## config.mk

```make
export PLATFORM = ihp-sg13g2
export DESIGN_NAME = dfx_axil_ctrl_regs_flat
export DESIGN_NICKNAME = d
export VERILOG_FILES = /design/src/rtl/dfx_axil_pkg.sv /design/src/rtl/dfx_axil_ctrl_regs_if.sv /design/src/rtl/dfx_ctrl_channel.sv /design/src/rtl/dfx_axil_ctrl_regs.sv /design/src/flat_wrapper.sv
export SDC_FILE = /design/constraint.sdc
export NUM_CORES = 1
export LEC_CHECK = 0
export BUFFER_PORTS_ARGS = -buffer_cell sg13g2_buf_4
export CAP_MARGIN = 10
export CORE_ASPECT_RATIO = 1.4
export CORE_MARGIN = 17
export CORE_UTILIZATION = 45
export CTS_CLUSTER_DIAMETER = 120
export DETAILED_ROUTE_END_ITERATION = 7
export PLACE_DENSITY = 0.68
export REMOVE_ABC_BUFFERS = 1
export SYNTH_ARGS = -nofsm -noshare
export SYNTH_HDL_FRONTEND = slang
export SYNTH_SLANG_ARGS = --single-unit
export TNS_END_PERCENT = 1
```

## constraint.sdc

```tcl
create_clock -name AxiBusClock -period 3.1 [get_ports AxiBusClock]
set_clock_uncertainty 0.1 [all_clocks]
set_input_delay 0.465 -clock AxiBusClock [delete_from_list [all_inputs] [get_ports AxiBusClock]]
set_output_delay 0.465 -clock AxiBusClock [all_outputs]
set_load 0.1 [all_outputs]
```

## src/rtl/dfx_axil_pkg.sv

```systemverilog
// Shared constants and helpers for the DFX AXI4-Lite control/status register block.
package dfx_axil_pkg;

  localparam int unsigned MAX_CH = 16;

  // Register byte offsets within one 16-byte channel window.
  localparam logic [3:0] CTRL     = 4'h0;
  localparam logic [3:0] STATUS   = 4'h4;
  localparam logic [3:0] DOORBELL = 4'h8;
  localparam logic [3:0] SCRATCH  = 4'hC;

  // AXI response codes.
  localparam logic [1:0] OKAY   = 2'b00;
  localparam logic [1:0] SLVERR = 2'b10;

  // Word index within a channel window (addr[3:2]).
  typedef enum logic [1:0] {
    WordCtrl     = 2'd0,
    WordStatus   = 2'd1,
    WordDoorbell = 2'd2,
    WordScratch  = 2'd3
  } reg_word_e;

  // Merge new data into an old word, one byte lane per strobe bit.
  function automatic logic [31:0] apply_strb(logic [31:0] old, logic [31:0] data,
                                             logic [3:0] strb);
    logic [31:0] res;
    res = old;
    for (int i = 0; i < 4; i++) begin
      if (strb[i]) res[i*8 +: 8] = data[i*8 +: 8];
    end
    return res;
  endfunction

endpackage

```

## src/rtl/dfx_axil_ctrl_regs_if.sv

```systemverilog
// AXI4-Lite bus between the PCIe interconnect (master) and the DFX register block (slave).
interface dfx_axil_ctrl_regs_if #(
  parameter int unsigned ADDR_W = 12
);
  logic [ADDR_W-1:0] awaddr;
  logic [2:0]        awprot;
  logic              awvalid;
  logic              awready;
  logic [31:0]       wdata;
  logic [3:0]        wstrb;
  logic              wvalid;
  logic              wready;
  logic [1:0]        bresp;
  logic              bvalid;
  logic              bready;
  logic [ADDR_W-1:0] araddr;
  logic [2:0]        arprot;
  logic              arvalid;
  logic              arready;
  logic [31:0]       rdata;
  logic [1:0]        rresp;
  logic              rvalid;
  logic              rready;

  modport master (
    output awaddr, awprot, awvalid, input awready,
    output wdata, wstrb, wvalid, input wready,
    input bresp, bvalid, output bready,
    output araddr, arprot, arvalid, input arready,
    input rdata, rresp, rvalid, output rready
  );

  modport slave (
    input awaddr, awprot, awvalid, output awready,
    input wdata, wstrb, wvalid, output wready,
    output bresp, bvalid, input bready,
    input araddr, arprot, arvalid, output arready,
    output rdata, rresp, rvalid, input rready
  );
endinterface

```

## src/rtl/dfx_ctrl_channel.sv

```systemverilog
// One register channel: CTRL, SCRATCH, sampled STATUS and a doorbell pending flag.
module dfx_ctrl_channel
  import dfx_axil_pkg::*;
#(
  parameter logic [31:0] CTRL_RST = 32'h0
) (
  input  logic        clk,
  input  logic        rst_n,
  input  logic        wr_en,
  input  reg_word_e   wr_word,
  input  logic [31:0] wr_data,
  input  logic [3:0]  wr_strb,
  input  logic        ack,
  input  logic [31:0] status,
  input  reg_word_e   rd_word,
  output logic [31:0] ctrl,
  output logic        pending,
  output logic [31:0] rd_data
);

  logic [31:0] ctrl_q;
  logic [31:0] scratch_q;
  logic [31:0] status_q;
  logic        pending_q;
  logic        db_set;

  // Only a doorbell write with bit 0 set (and its byte lane enabled) rings the bell.
  assign db_set = wr_en && (wr_word == WordDoorbell) && wr_strb[0] && wr_data[0];

  // Register state; a doorbell set beats a same-cycle acknowledge.
  always_ff @(posedge clk) begin
    if (!rst_n) begin
      ctrl_q    <= CTRL_RST;
      scratch_q <= '0;
      status_q  <= '0;
      pending_q <= 1'b0;
    end else begin
      status_q <= status;
      if (wr_en && (wr_word == WordCtrl)) ctrl_q <= apply_strb(ctrl_q, wr_data, wr_strb);
      if (wr_en && (wr_word == WordScratch)) scratch_q <= apply_strb(scratch_q, wr_data, wr_strb);
      if (db_set) begin
        pending_q <= 1'b1;
      end else if (ack) begin
        pending_q <= 1'b0;
      end
    end
  end

  // Read mux for this channel's window.
  always_comb begin
    rd_data = '0;
    unique case (rd_word)
      WordCtrl:     rd_data = ctrl_q;
      WordStatus:   rd_data = status_q;
      WordDoorbell: rd_data = {31'b0, pending_q};
      WordScratch:  rd_data = scratch_q;
    endcase
  end

  assign ctrl    = ctrl_q;
  assign pending = pending_q;

endmodule

```

## src/rtl/dfx_axil_ctrl_regs.sv

```systemverilog
// AXI4-Lite control/status register block serving NUM_CH MCU channels in the DFX region.
module dfx_axil_ctrl_regs
  import dfx_axil_pkg::*;
#(
  parameter int unsigned NUM_CH   = 2,
  parameter int unsigned ADDR_W   = 12,
  parameter logic [31:0] CTRL_RST = 32'h0
) (
  input  logic                     AxiBusClock,
  input  logic                     xAxiBusReset_n,
  dfx_axil_ctrl_regs_if.slave      xPcieToDfx_AXI,
  output logic [NUM_CH*32-1:0]     sMcuInputControl,
  input  logic [NUM_CH*32-1:0]     sMcuOutputControl,
  output logic [NUM_CH-1:0]        mDoorbell,
  input  logic [NUM_CH-1:0]        sDoorbellAck,
  output logic                     mDoorbellIrq
);

  // Write path state.
  logic              aw_held_q, aw_held_d;
  logic              w_held_q, w_held_d;
  logic [ADDR_W-1:0] aw_addr_q;
  logic [31:0]       w_data_q;
  logic [3:0]        w_strb_q;
  logic              awready_q, wready_q;
  logic              bvalid_q, bvalid_d;
  logic [1:0]        bresp_q;

  // Read path state.
  logic              arready_q;
  logic              rvalid_q, rvalid_d;
  logic [1:0]        rresp_q;
  logic [31:0]       rdata_q;

  logic              irq_q;

  logic              aw_hs, w_hs, b_hs, ar_hs, r_hs;
  logic              commit;
  logic [ADDR_W-1:0] wr_addr;
  logic [31:0]       wr_data;
  logic [3:0]        wr_strb;
  logic [31:0]       wr_ch, rd_ch;
  logic              wr_mapped, rd_mapped;
  logic [31:0]       rd_data_mux;
  logic [NUM_CH-1:0] wr_en;
  logic [31:0]       ch_rd_data [NUM_CH];
  logic              unused_prot;

  assign unused_prot = ^{xPcieToDfx_AXI.awprot, xPcieToDfx_AXI.arprot};

  assign aw_hs = xPcieToDfx_AXI.awvalid && awready_q;
  assign w_hs  = xPcieToDfx_AXI.wvalid && wready_q;
  assign b_hs  = bvalid_q && xPcieToDfx_AXI.bready;
  assign ar_hs = xPcieToDfx_AXI.arvalid && arready_q;
  assign r_hs  = rvalid_q && xPcieToDfx_AXI.rready;

  // A beat arriving this cycle is used directly, so a same-cycle AW+W commits immediately.
  assign wr_addr = aw_hs ? xPcieToDfx_AXI.awaddr : aw_addr_q;
  assign wr_data = w_hs ? xPcieToDfx_AXI.wdata : w_data_q;
  assign wr_strb = w_hs ? xPcieToDfx_AXI.wstrb : w_strb_q;

  assign wr_ch     = 32'(wr_addr[ADDR_W-1:4]);
  assign rd_ch     = 32'(xPcieToDfx_AXI.araddr[ADDR_W-1:4]);
  assign wr_mapped = (wr_addr[1:0] == 2'b00) && (wr_ch < NUM_CH);
  assign rd_mapped = (xPcieToDfx_AXI.araddr[1:0] == 2'b00) && (rd_ch < NUM_CH);

  // Next-state for holds and response valids.
  always_comb begin
    commit    = (aw_held_q || aw_hs) && (w_held_q || w_hs);
    aw_held_d = aw_held_q;
    w_held_d  = w_held_q;
    bvalid_d  = bvalid_q;
    rvalid_d  = rvalid_q;
    if (aw_hs) aw_held_d = 1'b1;
    if (w_hs) w_held_d = 1'b1;
    if (commit) begin
      aw_held_d = 1'b0;
      w_held_d  = 1'b0;
    end
    if (b_hs) bvalid_d = 1'b0;
    if (commit) bvalid_d = 1'b1;
    if (r_hs) rvalid_d = 1'b0;
    if (ar_hs) rvalid_d = 1'b1;
  end

  // Select the addressed channel's read data; unmapped reads return zero.
  always_comb begin
    rd_data_mux = '0;
    for (int unsigned c = 0; c < NUM_CH; c++) begin
      if (rd_ch == c) rd_data_mux = ch_rd_data[c];
    end
    if (!rd_mapped) rd_data_mux = '0;
  end

  // AXI handshake registers; readies are registered so they stay low through reset.
  always_ff @(posedge AxiBusClock) begin
    if (!xAxiBusReset_n) begin
      aw_held_q <= 1'b0;
      w_held_q  <= 1'b0;
      aw_addr_q <= '0;
      w_data_q  <= '0;
      w_strb_q  <= '0;
      awready_q <= 1'b0;
      wready_q  <= 1'b0;
      bvalid_q  <= 1'b0;
      bresp_q   <= OKAY;
      arready_q <= 1'b0;
      rvalid_q  <= 1'b0;
      rresp_q   <= OKAY;
      rdata_q   <= '0;
      irq_q     <= 1'b0;
    end else begin
      aw_held_q <= aw_held_d;
      w_held_q  <= w_held_d;
      bvalid_q  <= bvalid_d;
      rvalid_q  <= rvalid_d;
      awready_q <= !aw_held_d && !bvalid_d;
      wready_q  <= !w_held_d && !bvalid_d;
      arready_q <= !rvalid_d;
      if (aw_hs) aw_addr_q <= xPcieToDfx_AXI.awaddr;
      if (w_hs) begin
        w_data_q <= xPcieToDfx_AXI.wdata;
        w_strb_q <= xPcieToDfx_AXI.wstrb;
      end
      if (commit) bresp_q <= wr_mapped ? OKAY : SLVERR;
      if (ar_hs) begin
        rdata_q <= rd_data_mux;
        rresp_q <= rd_mapped ? OKAY : SLVERR;
      end
      irq_q <= |mDoorbell;
    end
  end

  for (genvar c = 0; c < NUM_CH; c++) begin : g_ch
    assign wr_en[c] = commit && wr_mapped && (wr_ch == 32'(c));

    dfx_ctrl_channel #(
      .CTRL_RST(CTRL_RST)
    ) u_ch (
      .clk     (AxiBusClock),
      .rst_n   (xAxiBusReset_n),
      .wr_en   (wr_en[c]),
      .wr_word (reg_word_e'(wr_addr[3:2])),
      .wr_data (wr_data),
      .wr_strb (wr_strb),
      .ack     (sDoorbellAck[c]),
      .status  (sMcuOutputControl[c*32 +: 32]),
      .rd_word (reg_word_e'(xPcieToDfx_AXI.araddr[3:2])),
      .ctrl    (sMcuInputControl[c*32 +: 32]),
      .pending (mDoorbell[c]),
      .rd_data (ch_rd_data[c])
    );
  end

  assign xPcieToDfx_AXI.awready = awready_q;
  assign xPcieToDfx_AXI.wready  = wready_q;
  assign xPcieToDfx_AXI.bvalid  = bvalid_q;
  assign xPcieToDfx_AXI.bresp   = bresp_q;
  assign xPcieToDfx_AXI.arready = arready_q;
  assign xPcieToDfx_AXI.rvalid  = rvalid_q;
  assign xPcieToDfx_AXI.rresp   = rresp_q;
  assign xPcieToDfx_AXI.rdata   = rdata_q;
  assign mDoorbellIrq           = irq_q;

endmodule

```

## src/flat_wrapper.sv

```systemverilog
// flat-port wrapper written by rule: the top's interface ports become plain ports
module dfx_axil_ctrl_regs_flat import dfx_axil_pkg::*;
#(
  parameter int unsigned NUM_CH   = 2,
  parameter int unsigned ADDR_W   = 12,
  parameter logic [31:0] CTRL_RST = 32'h0
)
  (AxiBusClock, xAxiBusReset_n, sMcuInputControl, sMcuOutputControl, mDoorbell, sDoorbellAck, mDoorbellIrq, xPcieToDfx_AXI_awaddr, xPcieToDfx_AXI_awprot, xPcieToDfx_AXI_awvalid, xPcieToDfx_AXI_awready, xPcieToDfx_AXI_wdata, xPcieToDfx_AXI_wstrb, xPcieToDfx_AXI_wvalid, xPcieToDfx_AXI_wready, xPcieToDfx_AXI_bresp, xPcieToDfx_AXI_bvalid, xPcieToDfx_AXI_bready, xPcieToDfx_AXI_araddr, xPcieToDfx_AXI_arprot, xPcieToDfx_AXI_arvalid, xPcieToDfx_AXI_arready, xPcieToDfx_AXI_rdata, xPcieToDfx_AXI_rresp, xPcieToDfx_AXI_rvalid, xPcieToDfx_AXI_rready);
  dfx_axil_ctrl_regs_if #(.ADDR_W(ADDR_W)) xPcieToDfx_AXI_i ();
  input  logic AxiBusClock;
  input  logic xAxiBusReset_n;
  output logic [NUM_CH*32-1:0] sMcuInputControl;
  input  logic [NUM_CH*32-1:0] sMcuOutputControl;
  output logic [NUM_CH-1:0] mDoorbell;
  input  logic [NUM_CH-1:0] sDoorbellAck;
  output logic mDoorbellIrq;
  input wire logic [$bits(xPcieToDfx_AXI_i.awaddr)-1:0] xPcieToDfx_AXI_awaddr;
  input wire logic [$bits(xPcieToDfx_AXI_i.awprot)-1:0] xPcieToDfx_AXI_awprot;
  input wire logic [$bits(xPcieToDfx_AXI_i.awvalid)-1:0] xPcieToDfx_AXI_awvalid;
  output wire logic [$bits(xPcieToDfx_AXI_i.awready)-1:0] xPcieToDfx_AXI_awready;
  input wire logic [$bits(xPcieToDfx_AXI_i.wdata)-1:0] xPcieToDfx_AXI_wdata;
  input wire logic [$bits(xPcieToDfx_AXI_i.wstrb)-1:0] xPcieToDfx_AXI_wstrb;
  input wire logic [$bits(xPcieToDfx_AXI_i.wvalid)-1:0] xPcieToDfx_AXI_wvalid;
  output wire logic [$bits(xPcieToDfx_AXI_i.wready)-1:0] xPcieToDfx_AXI_wready;
  output wire logic [$bits(xPcieToDfx_AXI_i.bresp)-1:0] xPcieToDfx_AXI_bresp;
  output wire logic [$bits(xPcieToDfx_AXI_i.bvalid)-1:0] xPcieToDfx_AXI_bvalid;
  input wire logic [$bits(xPcieToDfx_AXI_i.bready)-1:0] xPcieToDfx_AXI_bready;
  input wire logic [$bits(xPcieToDfx_AXI_i.araddr)-1:0] xPcieToDfx_AXI_araddr;
  input wire logic [$bits(xPcieToDfx_AXI_i.arprot)-1:0] xPcieToDfx_AXI_arprot;
  input wire logic [$bits(xPcieToDfx_AXI_i.arvalid)-1:0] xPcieToDfx_AXI_arvalid;
  output wire logic [$bits(xPcieToDfx_AXI_i.arready)-1:0] xPcieToDfx_AXI_arready;
  output wire logic [$bits(xPcieToDfx_AXI_i.rdata)-1:0] xPcieToDfx_AXI_rdata;
  output wire logic [$bits(xPcieToDfx_AXI_i.rresp)-1:0] xPcieToDfx_AXI_rresp;
  output wire logic [$bits(xPcieToDfx_AXI_i.rvalid)-1:0] xPcieToDfx_AXI_rvalid;
  input wire logic [$bits(xPcieToDfx_AXI_i.rready)-1:0] xPcieToDfx_AXI_rready;
  assign xPcieToDfx_AXI_i.awaddr = xPcieToDfx_AXI_awaddr;
  assign xPcieToDfx_AXI_i.awprot = xPcieToDfx_AXI_awprot;
  assign xPcieToDfx_AXI_i.awvalid = xPcieToDfx_AXI_awvalid;
  assign xPcieToDfx_AXI_awready = xPcieToDfx_AXI_i.awready;
  assign xPcieToDfx_AXI_i.wdata = xPcieToDfx_AXI_wdata;
  assign xPcieToDfx_AXI_i.wstrb = xPcieToDfx_AXI_wstrb;
  assign xPcieToDfx_AXI_i.wvalid = xPcieToDfx_AXI_wvalid;
  assign xPcieToDfx_AXI_wready = xPcieToDfx_AXI_i.wready;
  assign xPcieToDfx_AXI_bresp = xPcieToDfx_AXI_i.bresp;
  assign xPcieToDfx_AXI_bvalid = xPcieToDfx_AXI_i.bvalid;
  assign xPcieToDfx_AXI_i.bready = xPcieToDfx_AXI_bready;
  assign xPcieToDfx_AXI_i.araddr = xPcieToDfx_AXI_araddr;
  assign xPcieToDfx_AXI_i.arprot = xPcieToDfx_AXI_arprot;
  assign xPcieToDfx_AXI_i.arvalid = xPcieToDfx_AXI_arvalid;
  assign xPcieToDfx_AXI_arready = xPcieToDfx_AXI_i.arready;
  assign xPcieToDfx_AXI_rdata = xPcieToDfx_AXI_i.rdata;
  assign xPcieToDfx_AXI_rresp = xPcieToDfx_AXI_i.rresp;
  assign xPcieToDfx_AXI_rvalid = xPcieToDfx_AXI_i.rvalid;
  assign xPcieToDfx_AXI_i.rready = xPcieToDfx_AXI_rready;
  dfx_axil_ctrl_regs #(.NUM_CH(NUM_CH), .ADDR_W(ADDR_W), .CTRL_RST(CTRL_RST)) u_core (.AxiBusClock(AxiBusClock), .xAxiBusReset_n(xAxiBusReset_n), .xPcieToDfx_AXI(xPcieToDfx_AXI_i), .sMcuInputControl(sMcuInputControl), .sMcuOutputControl(sMcuOutputControl), .mDoorbell(mDoorbell), .sDoorbellAck(sDoorbellAck), .mDoorbellIrq(mDoorbellIrq));
endmodule
```

* After elaboration in Yosys (flattened, before gate mapping)
Index checks and enable logic that the tools add are counted.
Cells by class: equality and inequality tests 7, $lt $le $gt $ge 2, muxes and demuxes 22, reduce and logical (&&, ||, !) cells 54
Operators by type and width (count):
- one-hot mux 32 bit (4 select lines) | 2
- two-way mux 32 bit | 4
- logical NOT 32 bit | 2
- AND reduction 2 bit | 16
- logical AND 1 bit | 23
- == test 8 x 1 -> 1 bit, second input constant | 2
- less-than comparator 8 x 2 -> 1 bit, second input constant | 2
- two-way mux 1 bit | 12
- two-way mux 12 bit | 1
- == test 2 bit, second input constant | 4
- logical NOT 2 bit | 4
- logical NOT 1 bit | 4
- two-way mux 2 bit | 2
- two-way mux 4 bit | 1
- nonzero test 2 bit | 2
- == test 2 x 1 -> 1 bit, second input constant | 1
- logical OR 1 bit | 2
- OR reduction 2 bit | 1
Word-level totals: output and inout bits 108, input port bits 139, logic and storage cells 119, flip-flop bits (word level) 286

* Longest topological paths before layout
Gate-level depths: netlist (run 1).
depth after elaboration 10, mapped depth 9, depth with buffers taken out 5

* Modules after synthesis
Synthesis (run 1) repeated with hierarchy kept, for this count alone.
Second synthesis, totals: cell total of the unflattened synthesis 1312, area total of the unflattened synthesis 25158.5 sq um
Modules (own cells, without submodules):
- dfx_ctrl_channel | area an instance 8715.2 sq um, seq. area each 4751.9 sq um, cells each 474, times used 2
- dfx_axil_ctrl_regs | area an instance 7728.1 sq um, seq. area each 4409.0 sq um, cells each 364, times used 1

* Worst setup path before layout (run 1)
No wires, ideal clock.
path type reg-to-reg, from register u_core.awready_q, in the netlist u_core.xPcieToDfx_AXI.awready, to register u_core.g_ch[0].u_ch.scratch_q[24], arrival time 1.443 ns, setup slack 1.439 ns, period minus slack after synthesis 1.661 ns, data required time 2.882 ns, path buffers 3, library setup time 0.118 ns, stages on the path, launching flop included 9, cells stage by stage dfrbpq_1 -> and2_2 -> buf_8 -> nand3_1 -> a221oi_1 -> buf_2 -> nand4_1 -> buf_4 -> mux2_1
On the way: word-level cells in the longest chain between the ends 8, elaborated cells between the ends (all ways) 13, those cells by class order compare (1); eq/ne (1); mux (1); reduce/logical (10)
Ends and longest elaborated chain:
- start: declaration | line dfx_axil_ctrl_regs.sv:25 | logic awready_q, wready_q;
- start signal: assignment | line dfx_axil_ctrl_regs.sv:117 | awready_q <= !aw_held_d && !bvalid_d;
- logical AND 1 bit (*) | line dfx_axil_ctrl_regs.sv:51 | assign aw_hs = xPcieToDfx_AXI.awvalid && awready_q;
- two-way mux 12 bit | line dfx_axil_ctrl_regs.sv:58 | assign wr_addr = aw_hs ? xPcieToDfx_AXI.awaddr : aw_addr_q;
- less-than comparator 8 x 2 -> 1 bit or logical NOT 2 bit (tied branches) | line dfx_axil_ctrl_regs.sv:64 | assign wr_mapped = (wr_addr[1:0] == 2'b00) && (wr_ch < NUM_CH);
- logical AND 1 bit | line dfx_axil_ctrl_regs.sv:64
- logical AND 1 bit (2 in series) | line dfx_axil_ctrl_regs.sv:135 | assign wr_en[c] = commit && wr_mapped && (wr_ch == 32'(c));
- logical AND 1 bit (*) | line dfx_ctrl_channel.sv:40 | if (wr_en && (wr_word == WordScratch)) scratch_q <= apply_strb(scratch_q, wr_data, wr_strb);
- AND reduction 2 bit (no line) (*)
- end signal: assignment | line dfx_ctrl_channel.sv:40
- end: declaration | line dfx_ctrl_channel.sv:22 | logic [31:0] scratch_q;
Every way passes the cells marked *; elsewhere a longest branch is shown, timed or not. A chain may end at the register's enable or synchronous reset.

* Worst setup path after layout (run 1)
from input port xPcieToDfx_AXI_awvalid, to register u_core.g_ch[1].u_ch.scratch_q[10]
On the way: word-level cells in the longest chain between the ends 8, elaborated cells between the ends (all ways) 13, those cells by class order compare (1); eq/ne (2); mux (1); reduce/logical (9)
Ends and longest elaborated chain:
- start: declaration | line flat_wrapper.sv:19 | input wire logic [$bits(xPcieToDfx_AXI_i.awvalid)-1:0] xPcieToDfx_AXI_awvalid;
- logical AND 1 bit (*) | line dfx_axil_ctrl_regs.sv:51
- two-way mux 12 bit | line dfx_axil_ctrl_regs.sv:58
- less-than comparator 8 x 2 -> 1 bit or logical NOT 2 bit (tied branches) | line dfx_axil_ctrl_regs.sv:64
- logical AND 1 bit | line dfx_axil_ctrl_regs.sv:64
- logical AND 1 bit (2 in series) | line dfx_axil_ctrl_regs.sv:135
- logical AND 1 bit (*) | line dfx_ctrl_channel.sv:40
- AND reduction 2 bit (no line) (*)
- end signal: assignment | line dfx_ctrl_channel.sv:40
- end: declaration | line dfx_ctrl_channel.sv:22
Marks and branches as above.

==> impl_metrics.csv, run 1 <==
group,metric,value,unit
run_status,outcome,"finished, final reports clean",
synthesis,ys_seq_elements,284,
critical_path,cp_max_fo,8,
global_route,overflow,0,
synthesis,yosys_warnings,1,
detailed_routing,wl_per_cell,30.0,um
sta,fin_crit,2.18,ns
cts,cts_buffer_depth,3,
sta,setup_viol,0,
global_route,grtUsagemetal3,0.149,
critical_path,cp_slowest_cell,"a221oi_1",
detailed_routing,drtIter0Drc,487,
global_route,grt_pass1_vias,10100,
cts,cts_tree,"built",
detailed_routing,antenna_left,0,
critical_path,path_cells,"buf_4 -> nand2_1 -> buf_1 -> buf_1 -> nand3_1 -> a221oi_1 -> nand4_1 -> buf_1 -> mux2_1",
power,powerDensity,278,nW/um^2
synthesis,ys.flop_type,"dfrbpq_1",
synthesis,synthMuxAreaShare,0.151,
sta,worstMarginPinSlew,0.894,ns
synthesis,synth_area,23900,sq um
critical_path,start_kind,"primary input",
hold_path,holdCritPathClass,"reg2reg",
detailed_routing,wl,52200,um
sta,drv_fanout,0,
synthesis,synth_compound_area_frac,0.0840,
cts,htree_levels,3,
sta,fin_tns_setup,0,ns
place,dp_hpwl,41000,um
sta,slew_viol_final,0,
final_layout,antenna_cells,0,
global_route,grtUsagemetal2,0.244,
final_layout,layout_common_cells,"dfrbpq_1 (284), tiehi (284), buf_4 (238), and2_1 (202), mux2_1 (195)",
place,gp_congestion,0.523,
critical_path,setup.worst_path.class,"in2reg",
cts,cts-root-buf,"buf_8",
final_layout,stdcell_count,1741,
die,core_area,52200,sq um
global_route,grt_antenna_before_repair,0,
global_route,grt_first_pass_wirelength,76900,um
detailed_routing,vias,9412,
detailed_routing,vias_per_cell,5.41,
power,ir_drop,5.01,mV
global_route,use_metal4,0.00219,
place,port-buffer-count,238,
sta,max_freq,459,MHz
place,placed_cells,1691,
synthesis,syn-instance-count,1156,
critical_path,crit_path_frequent_cell,"buf_1",
critical_path,crit_path_end_kind,"flop",
die,nWellTaps,0,
die,dieArea,70100,sq um
synthesis,synth.distinct_cells,29,
critical_path,worstPathArrival,2.26,ns
synthesis,yosysSeqAreaShare,0.583,
cts,worstSkewPairLatency,0.31,ns
final_layout,nets,1877,
die,io_pins,247,
sta,hold_viol_final,0,
cts,cts_setup_buffers,0,
global_route,grt_max_degree,9,
power,p_leak,1.52,uW
critical_path,cpLargestDelayFamily,"buffers and inverters",
die,num_rows,71,
die,die_h,307,um
critical_path,required,3.19,ns
critical_path,crit_buf_inv,4,
sta,rsz0062_at_grt,"no",
sta,period_share,0.702,
cts,cts_hold_buffers,0,
synthesis,synth-xor-area-share,0,
run,cap_violations,0,
cts,cts_resized,0,
critical_path,slowest_delay,0.50,ns
synthesis,synth_comb_area_leader,"multiplexers",
synthesis,syn-mean-instance-area,20.7,sq um
cts,cts_buffers,45,
final_layout,area_growth_syn_to_layout,31.3,%
cts,cts.clk_slew.worst_paths,0.03,ns
global_route,grt.total_usage,0.0967,
detailed_routing,drt_drc_violations_left,0,
cts,numClockSinks,284,
final_layout,drive_above_1_share,0.171,
die,die_w,229,um
sta,max_slew_margin,0.643,
die,start_util,0.458,
synthesis,synth-simple-area-share,0.141,
global_route,busiest_layer,"Metal2",
detailed_routing,drtPass1Iterations,5,
## cells in the mapped netlist, types with 2 or more instances
master,number,area [sq um]
nand2_1,94,682
a22oi_1,31,336
buf_2,12,109
mux2_1,195,3540
a221oi_1,32,464
a21oi_1,50,454
inv_1,2,10.9
nand2b_1,2,18.1
nor4_1,3,32.7
buf_1,73,530
o21ai_1,38,345
nor2b_1,2,18.1
a21o_1,32,406
buf_4,20,290
nor2_1,10,72.6
dfrbpq_1,284,13900
nand3_1,37,336
nand4_1,19,207
nor3_1,4,36.3
and2_1,202,1830
nor4_2,2,43.5
nand3b_1,4,50.8
mux4_1,2,76.2
## metal layers
layer   routed length (um)  up-vias
Metal1                   -     5138
Metal2               28700     4144
Metal3               22300      125
Metal4                1140        5
Metal5                  32        -
## path summary, 6_finish.rpt
| kind | start | to | slack [ns] | depth (start not counted) |
|---|---|---|---|---|
| max reg2reg | u_core.xPcieToDfx_AXI.awready$_SDFF_PN0_ | u_core.g_ch[1].u_ch.scratch_q[10]$_SDFFE_PN0P_ | 0.94 | 8 |
| max | xPcieToDfx_AXI_awvalid | u_core.g_ch[1].u_ch.scratch_q[10]$_SDFFE_PN0P_ | 0.92 | 9 |
| min | u_core.xPcieToDfx_AXI.rdata[12]$_SDFFE_PN0P_ | u_core.xPcieToDfx_AXI.rdata[12]$_SDFFE_PN0P_ | 0.18 | 2 |
| min reg2reg | u_core.xPcieToDfx_AXI.rdata[12]$_SDFFE_PN0P_ | u_core.xPcieToDfx_AXI.rdata[12]$_SDFFE_PN0P_ | 0.18 | 2 |
## report_power, final
| group | switching [uW] | total [uW] | internal (uW) |
|---|---|---|---|
| clock network | 1090 | 3170 | 2080 |
| registers | 17.0 | 5070 | 5050 |
| logic | 274 | 465 | 191 |
| total | 1380 | 8700 | 7330 |
## flip-flops by register name, summed over array words and instances (netlist names)
register,cells
u_core.g_ch.u_ch.ctrl,64
u_core.g_ch.u_ch.scratch_q,64
u_core.g_ch.u_ch.status_q,64
u_core.w_data_q,32
u_core.xPcieToDfx_AXI.rdata,32
u_core.aw_addr_q,12
u_core.w_strb_q,4
u_core.g_ch.u_ch.pending,2
u_core.aw_held_q,1
u_core.mDoorbellIrq,1
u_core.w_held_q,1
u_core.xPcieToDfx_AXI.arready,1
u_core.xPcieToDfx_AXI.awready,1
u_core.xPcieToDfx_AXI.bresp,1
u_core.xPcieToDfx_AXI.bvalid,1
u_core.xPcieToDfx_AXI.rresp,1
u_core.xPcieToDfx_AXI.rvalid,1
u_core.xPcieToDfx_AXI.wready,1
## layout make-up
type	count	area, sq um
inverters	2	10.9
tie cells	286	2080
multi-input cells	762	8990
clock inverters	1	10.9
flip-flops and latches	284	13900
repair buffers	357	4330
fillers	2675	20800
clock buffers	49	2030
## stage by stage
stage	util	total power (uW)	worst slack, ns	cell area [sq um]	hold slack, ns
3_5_place_dp	0.562	5570	0.573	29300	0.179
6_report	0.601	8700	0.924	31400	0.184
5_1_grt	0.601	8920	0.723	31400	0.163
4_1_cts	0.601	8730	0.892	31400	0.178
3_3_place_gp	0.562	5570	0.601	29300	0.174
2_1_floorplan	-	5320	0.295	25000	0.161
## worst reg2reg max path: stages (launching register included)
cell      delay (ns)
dfrbpq_1        0.19
nand2_1         0.12
buf_1           0.17
buf_1           0.19
nand3_1         0.10
a221oi_1        0.50
nand4_1         0.22
buf_1           0.27
mux2_1          0.19
## cells by family after synthesis
group                  Yosys count
other                            2
flip-flops                     284
AO/OA/AOI/OAI                  183
multiplexers                   197
buffers and inverters          108
AND/OR/NAND/NOR                382
Power figures use the tool's default switching activity.
==> run 2, diff against run 1 <==
- clock period: 3.1 -> 2.09 ns (I/O delays scaled with it)
==> run 2 against run 1 <==
- via count is 3.3% higher
- power up 49%
- clock power increased by 48%
- critical path depth decreased by 4
- clock-buffer cell count unchanged
- final area up 0.80%
- routed wire length up 1.2%
- first-iteration DRC count fell by 9.0%
- global-route usage up 0.17 points
- die area is the same
==> impl_metrics.csv, run 2 (same netlist as run 1, synthesis figures left out) <==
group,metric,value,unit
sta,max_freq,539,MHz
power,p_total,12900,uW
critical_path,ff2ff_setup_slack,0.23,ns
cts,cts_resized,0,
sta,worstMarginPinSlew,0.793,ns
critical_path,crit_buf_inv,0,
global_route,grt_pass1_vias,10200,
cts,cts_setup_buffers,0,
power,powerDensity,409,nW/um^2
place,gp_congestion,0.529,
critical_path,cp_max_fo,8,
final_layout,final_util,0.606,
final_layout,layout_common_cells,"dfrbpq_1 (284), tiehi (284), buf_4 (239), and2_1 (202), mux2_1 (195)",
final_layout,fillers,2612,
die,start_util,0.458,
detailed_routing,wl_per_cell,29.9,um
cts,cts-root-buf,"buf_8",
critical_path,required,2.18,ns
critical_path,cp-startpoint,"u_core.aw_addr_q[6]$_SDFF_PN0_",
sta,setup_viol,0,
die,core_area,52200,sq um
cts,numClockSinks,284,
critical_path,start_kind,"flop",
detailed_routing,antenna_left,0,
die,die_w,229,um
sta,period_share,0.888,
critical_path,setup.worst_path.class,"reg2reg",
critical_path,crit_path_end_kind,"flop",
detailed_routing,vias_per_cell,5.50,
place,place_ws,0.0923,ns
critical_path,cp.depth,5,
place,dp_hpwl,41200,um
run_status,outcome,"finished, final reports clean",
global_route,grt_max_degree,9,
critical_path,slowest_delay,0.70,ns
global_route,overflow,0,
critical_path,r2r_cells,5,
final_layout,nets,1904,
sta,slew_viol_final,0,
cts,cts.clk_slew.worst_paths,0.03,ns
sta,rsz0062_at_grt,"no",
final_layout,drive_above_1_share,0.177,
final_layout,area_growth_syn_to_layout,32.3,%
sta,drv_fanout,0,
cts,cts_tree,"built",
critical_path,crit_end,"u_core.g_ch[1].u_ch.scratch_q[3]$_SDFFE_PN0P_",
critical_path,worstPathArrival,1.94,ns
cts,cts_buffers,45,
detailed_routing,drtPass1Iterations,4,
die,num_rows,71,
cts,cts_buffer_depth,3,
hold_path,holdCritPathClass,"in2reg",
sta,hold_viol_final,0,
die,io_pins,247,
detailed_routing,wl,52800,um
critical_path,rr_startpoint,"u_core.aw_addr_q[6]$_SDFF_PN0_",
final_layout,antenna_cells,0,
global_route,grt.total_usage,0.0983,
detailed_routing,vias,9719,
global_route,grt_antenna_before_repair,0,
global_route,grt_first_pass_wirelength,78000,um
cts,htree_levels,3,
power,p_leak,1.51,uW
sta,setup_ws,0.235,ns
sta,fin_crit,1.86,ns
place,port-buffer-count,238,
critical_path,cp_slowest_cell,"nand4_1",
power,ir_drop,8.36,mV
critical_path,regToRegEndpoint,"u_core.g_ch[1].u_ch.scratch_q[3]$_SDFFE_PN0P_",
die,dieArea,70100,sq um
cts,worstSkewPairLatency,0.31,ns
hold_path,hold_start,"sMcuOutputControl[0]",
die,die_h,307,um
sta,max_slew_margin,0.684,
detailed_routing,drtIter0Drc,443,
detailed_routing,drt_drc_violations_left,0,
critical_path,path_cells,"nor3_1 -> nand3_1 -> a221oi_1 -> nand4_1 -> mux2_1",
critical_path,cpLargestDelayFamily,"simple AND/OR/NAND/NOR gates",
die,nWellTaps,0,
run,cap_violations,0,
run 2: what timing repair did:
| action | in CTS | in global routing |
|---|---|---|
| endpoints found under the setup margin | 0 | 0 |
| hold endpoints to repair | 0 | 1 |
| hold buffers | 0 | 1 |
run 2: cell type report:
type | instances | area (sq um) | share of cell area
Clock buffer | 49 | 2030 | 0.0641
Tie cell | 286 | 2080 | 0.0657
Clock inverter | 1 | 10.9 | 0.000344
Sequential cell | 284 | 13900 | 0.440
Inverter | 2 | 10.9 | 0.000344
Timing Repair Buffer | 384 | 4580 | 0.145
Multi-Input combinational cell | 762 | 8990 | 0.284
run 2: worst min-delay path by stage:
stage / endpoint / slack (ns) / cells past startpoint
2_1_floorplan: u_core.xPcieToDfx_AXI.awready$_SDFF_PN0_ / 0.16 / 1
3_3_place_gp: u_core.xPcieToDfx_AXI.rdata[14]$_SDFFE_PN0P_ / 0.17 / 2
3_5_place_dp: u_core.xPcieToDfx_AXI.rdata[21]$_SDFFE_PN0P_ / 0.18 / 2
4_1_cts: u_core.g_ch[1].u_ch.status_q[1]$_SDFF_PN0_ / 0.02 / 2
5_1_grt: u_core.g_ch[0].u_ch.status_q[0]$_SDFF_PN0_ / 0.0005 / 2
6_report: u_core.g_ch[0].u_ch.status_q[0]$_SDFF_PN0_ / 0.05 / 2
run 2: metrics by stage:
stage          instance area (sq um)  std cells  TNS (ns)  hold WS [ns]
2_1_floorplan                  25000       1334    -89.47         0.161
3_3_place_gp                   29600       1717         0         0.175
3_5_place_dp                   29600       1717         0         0.179
4_1_cts                        31600       1767         0        0.0187
5_1_grt                        31600       1768         0      0.000455
6_report                       31600       1768         0        0.0500
run 2: metal layers:
layer   global-route usage  wire length (um)
Metal4             0.00262              1230
Metal3               0.153             22800
Metal5                   0                 0
Metal2               0.247             28800
run 2: report_power, final:
group | internal, uW | switching [uW]
sequential | 7490 | 28.6
clock | 3090 | 1610
combinational | 295 | 407
total | 10900 | 2050
==> run 3, diff against run 2 <==
- ABC_AREA: not set -> 1
- CAP_MARGIN: 10 -> not set
- PLACE_DENSITY: 0.68 -> 0.67
==> run 3 against run 2 <==
- sequential share of layout area fell by 3.6 points
- final area rose by 8.9%
- area after synthesis rose by 9.5%
- routed wire length rose by 13%
- non-clock buffer count rose by 87
- clock-buffer cell count did not move
- worst hold slack improved by 0.039 ns
- largest power group unchanged
- critical path type unchanged
==> impl_metrics.csv, run 3 <==
group,metric,value,unit
hold_path,hold-path-cell-count,3,
cts,cts_buffers,45,
synthesis,yosysTopAreaCell,"dfrbpq_1",
place,place_ws,0.0628,ns
sta,setup_viol,0,
die,die_w,238,um
synthesis,synth.top_cells.by_count,"nand2_1 (423), dfrbpq_1 (284), nand2b_1 (132)",
final_layout,drive_above_1_share,0.167,
critical_path,rr_startpoint,"u_core.xPcieToDfx_AXI.awready$_SDFF_PN0_",
sta,worstMarginPinSlew,0.460,ns
die,core_area,56800,sq um
detailed_routing,antenna_left,0,
global_route,grt_antenna_before_repair,1,
global_route,grt.total_usage,0.104,
critical_path,start_kind,"flop",
global_route,grt_first_pass_wirelength,91300,um
synthesis,syn-mean-instance-area,15.5,sq um
run,cap_violations,0,
synthesis,yosysSeqAreaShare,0.532,
final_layout,antenna_cells,0,
synthesis,post-synth-top-count-cell,"nand2_1",
global_route,grt_max_degree,9,
place,port-buffer-count,238,
critical_path,cp_max_fo,8,
detailed_routing,vias_per_cell,5.38,
hold_path,whs_endpoint,"u_core.g_ch[1].u_ch.status_q[23]$_SDFF_PN0_",
synthesis,synth_area,26100,sq um
synthesis,yosys.area.top_type_share,0.532,
sta,slew_viol_final,0,
cts,htree_levels,3,
synthesis,synth.distinct_cells,30,
sta,period_share,0.877,
synthesis,syn-instance-count,1682,
critical_path,r2r_cells,14,
sta,rsz0062_at_grt,"no",
final_layout,final_util,0.606,
die,dieArea,75900,sq um
sta,setup_ws,0.257,ns
hold_path,holdCritPathClass,"in2reg",
critical_path,crit_path_end_kind,"flop",
final_layout,layout_common_cells,"nand2_1 (423), tiehi (284), dfrbpq_1 (283), buf_4 (245), buf_1 (167)",
detailed_routing,wl,59900,um
final_layout,stdcell_count,2346,
power,powerDensity,396,nW/um^2
synthesis,ys_seq_elements,284,
synthesis,yosys_warnings,1,
sta,max_freq,545,MHz
power,p_leak,1.61,uW
die,nWellTaps,0,
critical_path,worstPathArrival,1.88,ns
die,die_h,319,um
cts,cts-root-buf,"buf_16",
sta,fin_crit,1.83,ns
place,dp_hpwl,47500,um
detailed_routing,drt_drc_violations_left,0,
die,start_util,0.460,
synthesis,ys.flop_type,"dfrbpq_1",
sta,hold_viol_final,0,
run_status,outcome,"finished, final reports clean",
cts,worstSkewPairLatency,0.27,ns
cts,numClockSinks,284,
global_route,overflow,0,
cts,cts_buffer_depth,3,
sta,holdWs,0.0887,ns
detailed_routing,drtIter0Drc,677,
detailed_routing,vias,12600,
die,io_pins,247,
detailed_routing,wl_per_cell,25.5,um
hold_path,hold_start,"sMcuOutputControl[55]",
critical_path,ff2ff_setup_slack,0.26,ns
power,ir_drop,8.16,mV
place,placed_cells,2295,
cts,cts_tree,"built",
global_route,grt_pass1_vias,12700,
die,num_rows,74,
place,gp_congestion,0.535,
synthesis,synth.area.top_cells,"dfrbpq_1 (53%), nand2_1 (12%), nand4_1 (5.3%)",
sta,drv_fanout,0,
critical_path,required,2.14,ns
cts,cts.clk_slew.worst_paths,0.02,ns
detailed_routing,drtPass1Iterations,5,
critical_path,setup.worst_path.class,"reg2reg",
final_layout,nets,2482,
final_layout,area_growth_syn_to_layout,31.7,%
critical_path,regToRegEndpoint,"u_core.g_ch[1].u_ch.ctrl[26]$_SDFFE_PN0P_",
final_layout,final_common_cell,"nand2_1",
final_layout,fillers,3097,
sta,max_slew_margin,0.817,
power,p_total,13600,uW
## run 3: cell count changes after synthesis, sizes merged, moves of 32 or more
| cell | before | now |
|---|---|---|
| nor2 | 10 | 83 |
| nor2b | 2 | 128 |
| mux2 | 195 | 0 |
| a21o | 32 | 0 |
| inv | 2 | 111 |
| nand2 | 94 | 436 |
| buf | 106 | 141 |
| nand2b | 3 | 141 |
| o21ai | 38 | 74 |
| and2 | 203 | 6 |
| nand4 | 19 | 127 |
## run 3: report_power, final
part	internal (uW)	switching [uW]
logic	367	617
registers	7530	31.2
clock network	3410	1680
## run 3: per-stage QoR
step	cell area [sq um]	setup TNS [ns]
after global routing	34400	0
after CTS	34400	0
after floorplan	26600	-261.13
final	34400	0
after global placement	32200	0
after detailed placement	32200	0
## run 3: layout make-up
| cell class | instances | area (sq um) | area share |
|---|---|---|---|
| clock buffer | 49 | 2220 | 0.0646 |
| sequential | 284 | 13900 | 0.404 |
| multi-input combinational | 1144 | 10000 | 0.290 |
| tie | 286 | 2080 | 0.0603 |
| inverter | 111 | 611 | 0.0178 |
| timing repair buffer | 471 | 5590 | 0.162 |
| clock inverter | 1 | 10.9 | 0.000316 |
## run 3: cell families (layout without fill, tap and decap cells)
family	Yosys count	in the layout	synth area share
simple gates	993	993	0.323
flops	284	284	0.532
buf+inv	252	632	0.0851
compound gates	151	151	0.0589
other cells	2	286	0.000555
## run 3: critical path: stages (launching register included)
cell and delay [ns]:
dfrbpq_2 0.24, nand2_2 0.11, buf_2 0.16, nand2_2 0.05, nand2_1 0.07, nor2_2 0.05
nand3_1 0.08, buf_4 0.10, nor3_2 0.10, buf_8 0.13, buf_8 0.09, buf_1 0.16
nand4_1 0.15, nand2_1 0.08, nor2b_1 0.04
## run 3: timing repair
item	in CTS	in global routing
setup buffers	0	1
hold buffers	0	0
endpoints found under the setup margin	0	69
resized for setup	0	3
hold endpoints to repair	0	0
## run 3: routing by layer
layer,vias up,part of all wire,track usage,wire [um]
Metal1,6714,-,-,-
Metal2,5573,0.54,0.275,32600
Metal3,338,0.42,0.153,24900
Metal4,2,0.039,0.00126,2320
Metal5,-,0.00010,0,6
## run 3: worst max path at each step
stage / from / to / depth (start not counted)
after floorplan: u_core.xPcieToDfx_AXI.wready$_SDFF_PN0_ / u_core.g_ch[0].u_ch.scratch_q[23]$_SDFFE_PN0P_ / 9
after global placement: xPcieToDfx_AXI_awvalid / u_core.g_ch[1].u_ch.scratch_q[23]$_SDFFE_PN0P_ / 12
after detailed placement: xPcieToDfx_AXI_awvalid / u_core.g_ch[0].u_ch.scratch_q[2]$_SDFFE_PN0P_ / 14
after CTS: u_core.xPcieToDfx_AXI.awready$_SDFF_PN0_ / u_core.g_ch[1].u_ch.ctrl[24]$_SDFFE_PN0P_ / 13
after global routing: u_core.xPcieToDfx_AXI.awready$_SDFF_PN0_ / u_core.g_ch[0].u_ch.ctrl[2]$_SDFFE_PN0P_ / 13
final: u_core.xPcieToDfx_AXI.awready$_SDFF_PN0_ / u_core.g_ch[1].u_ch.ctrl[26]$_SDFFE_PN0P_ / 14
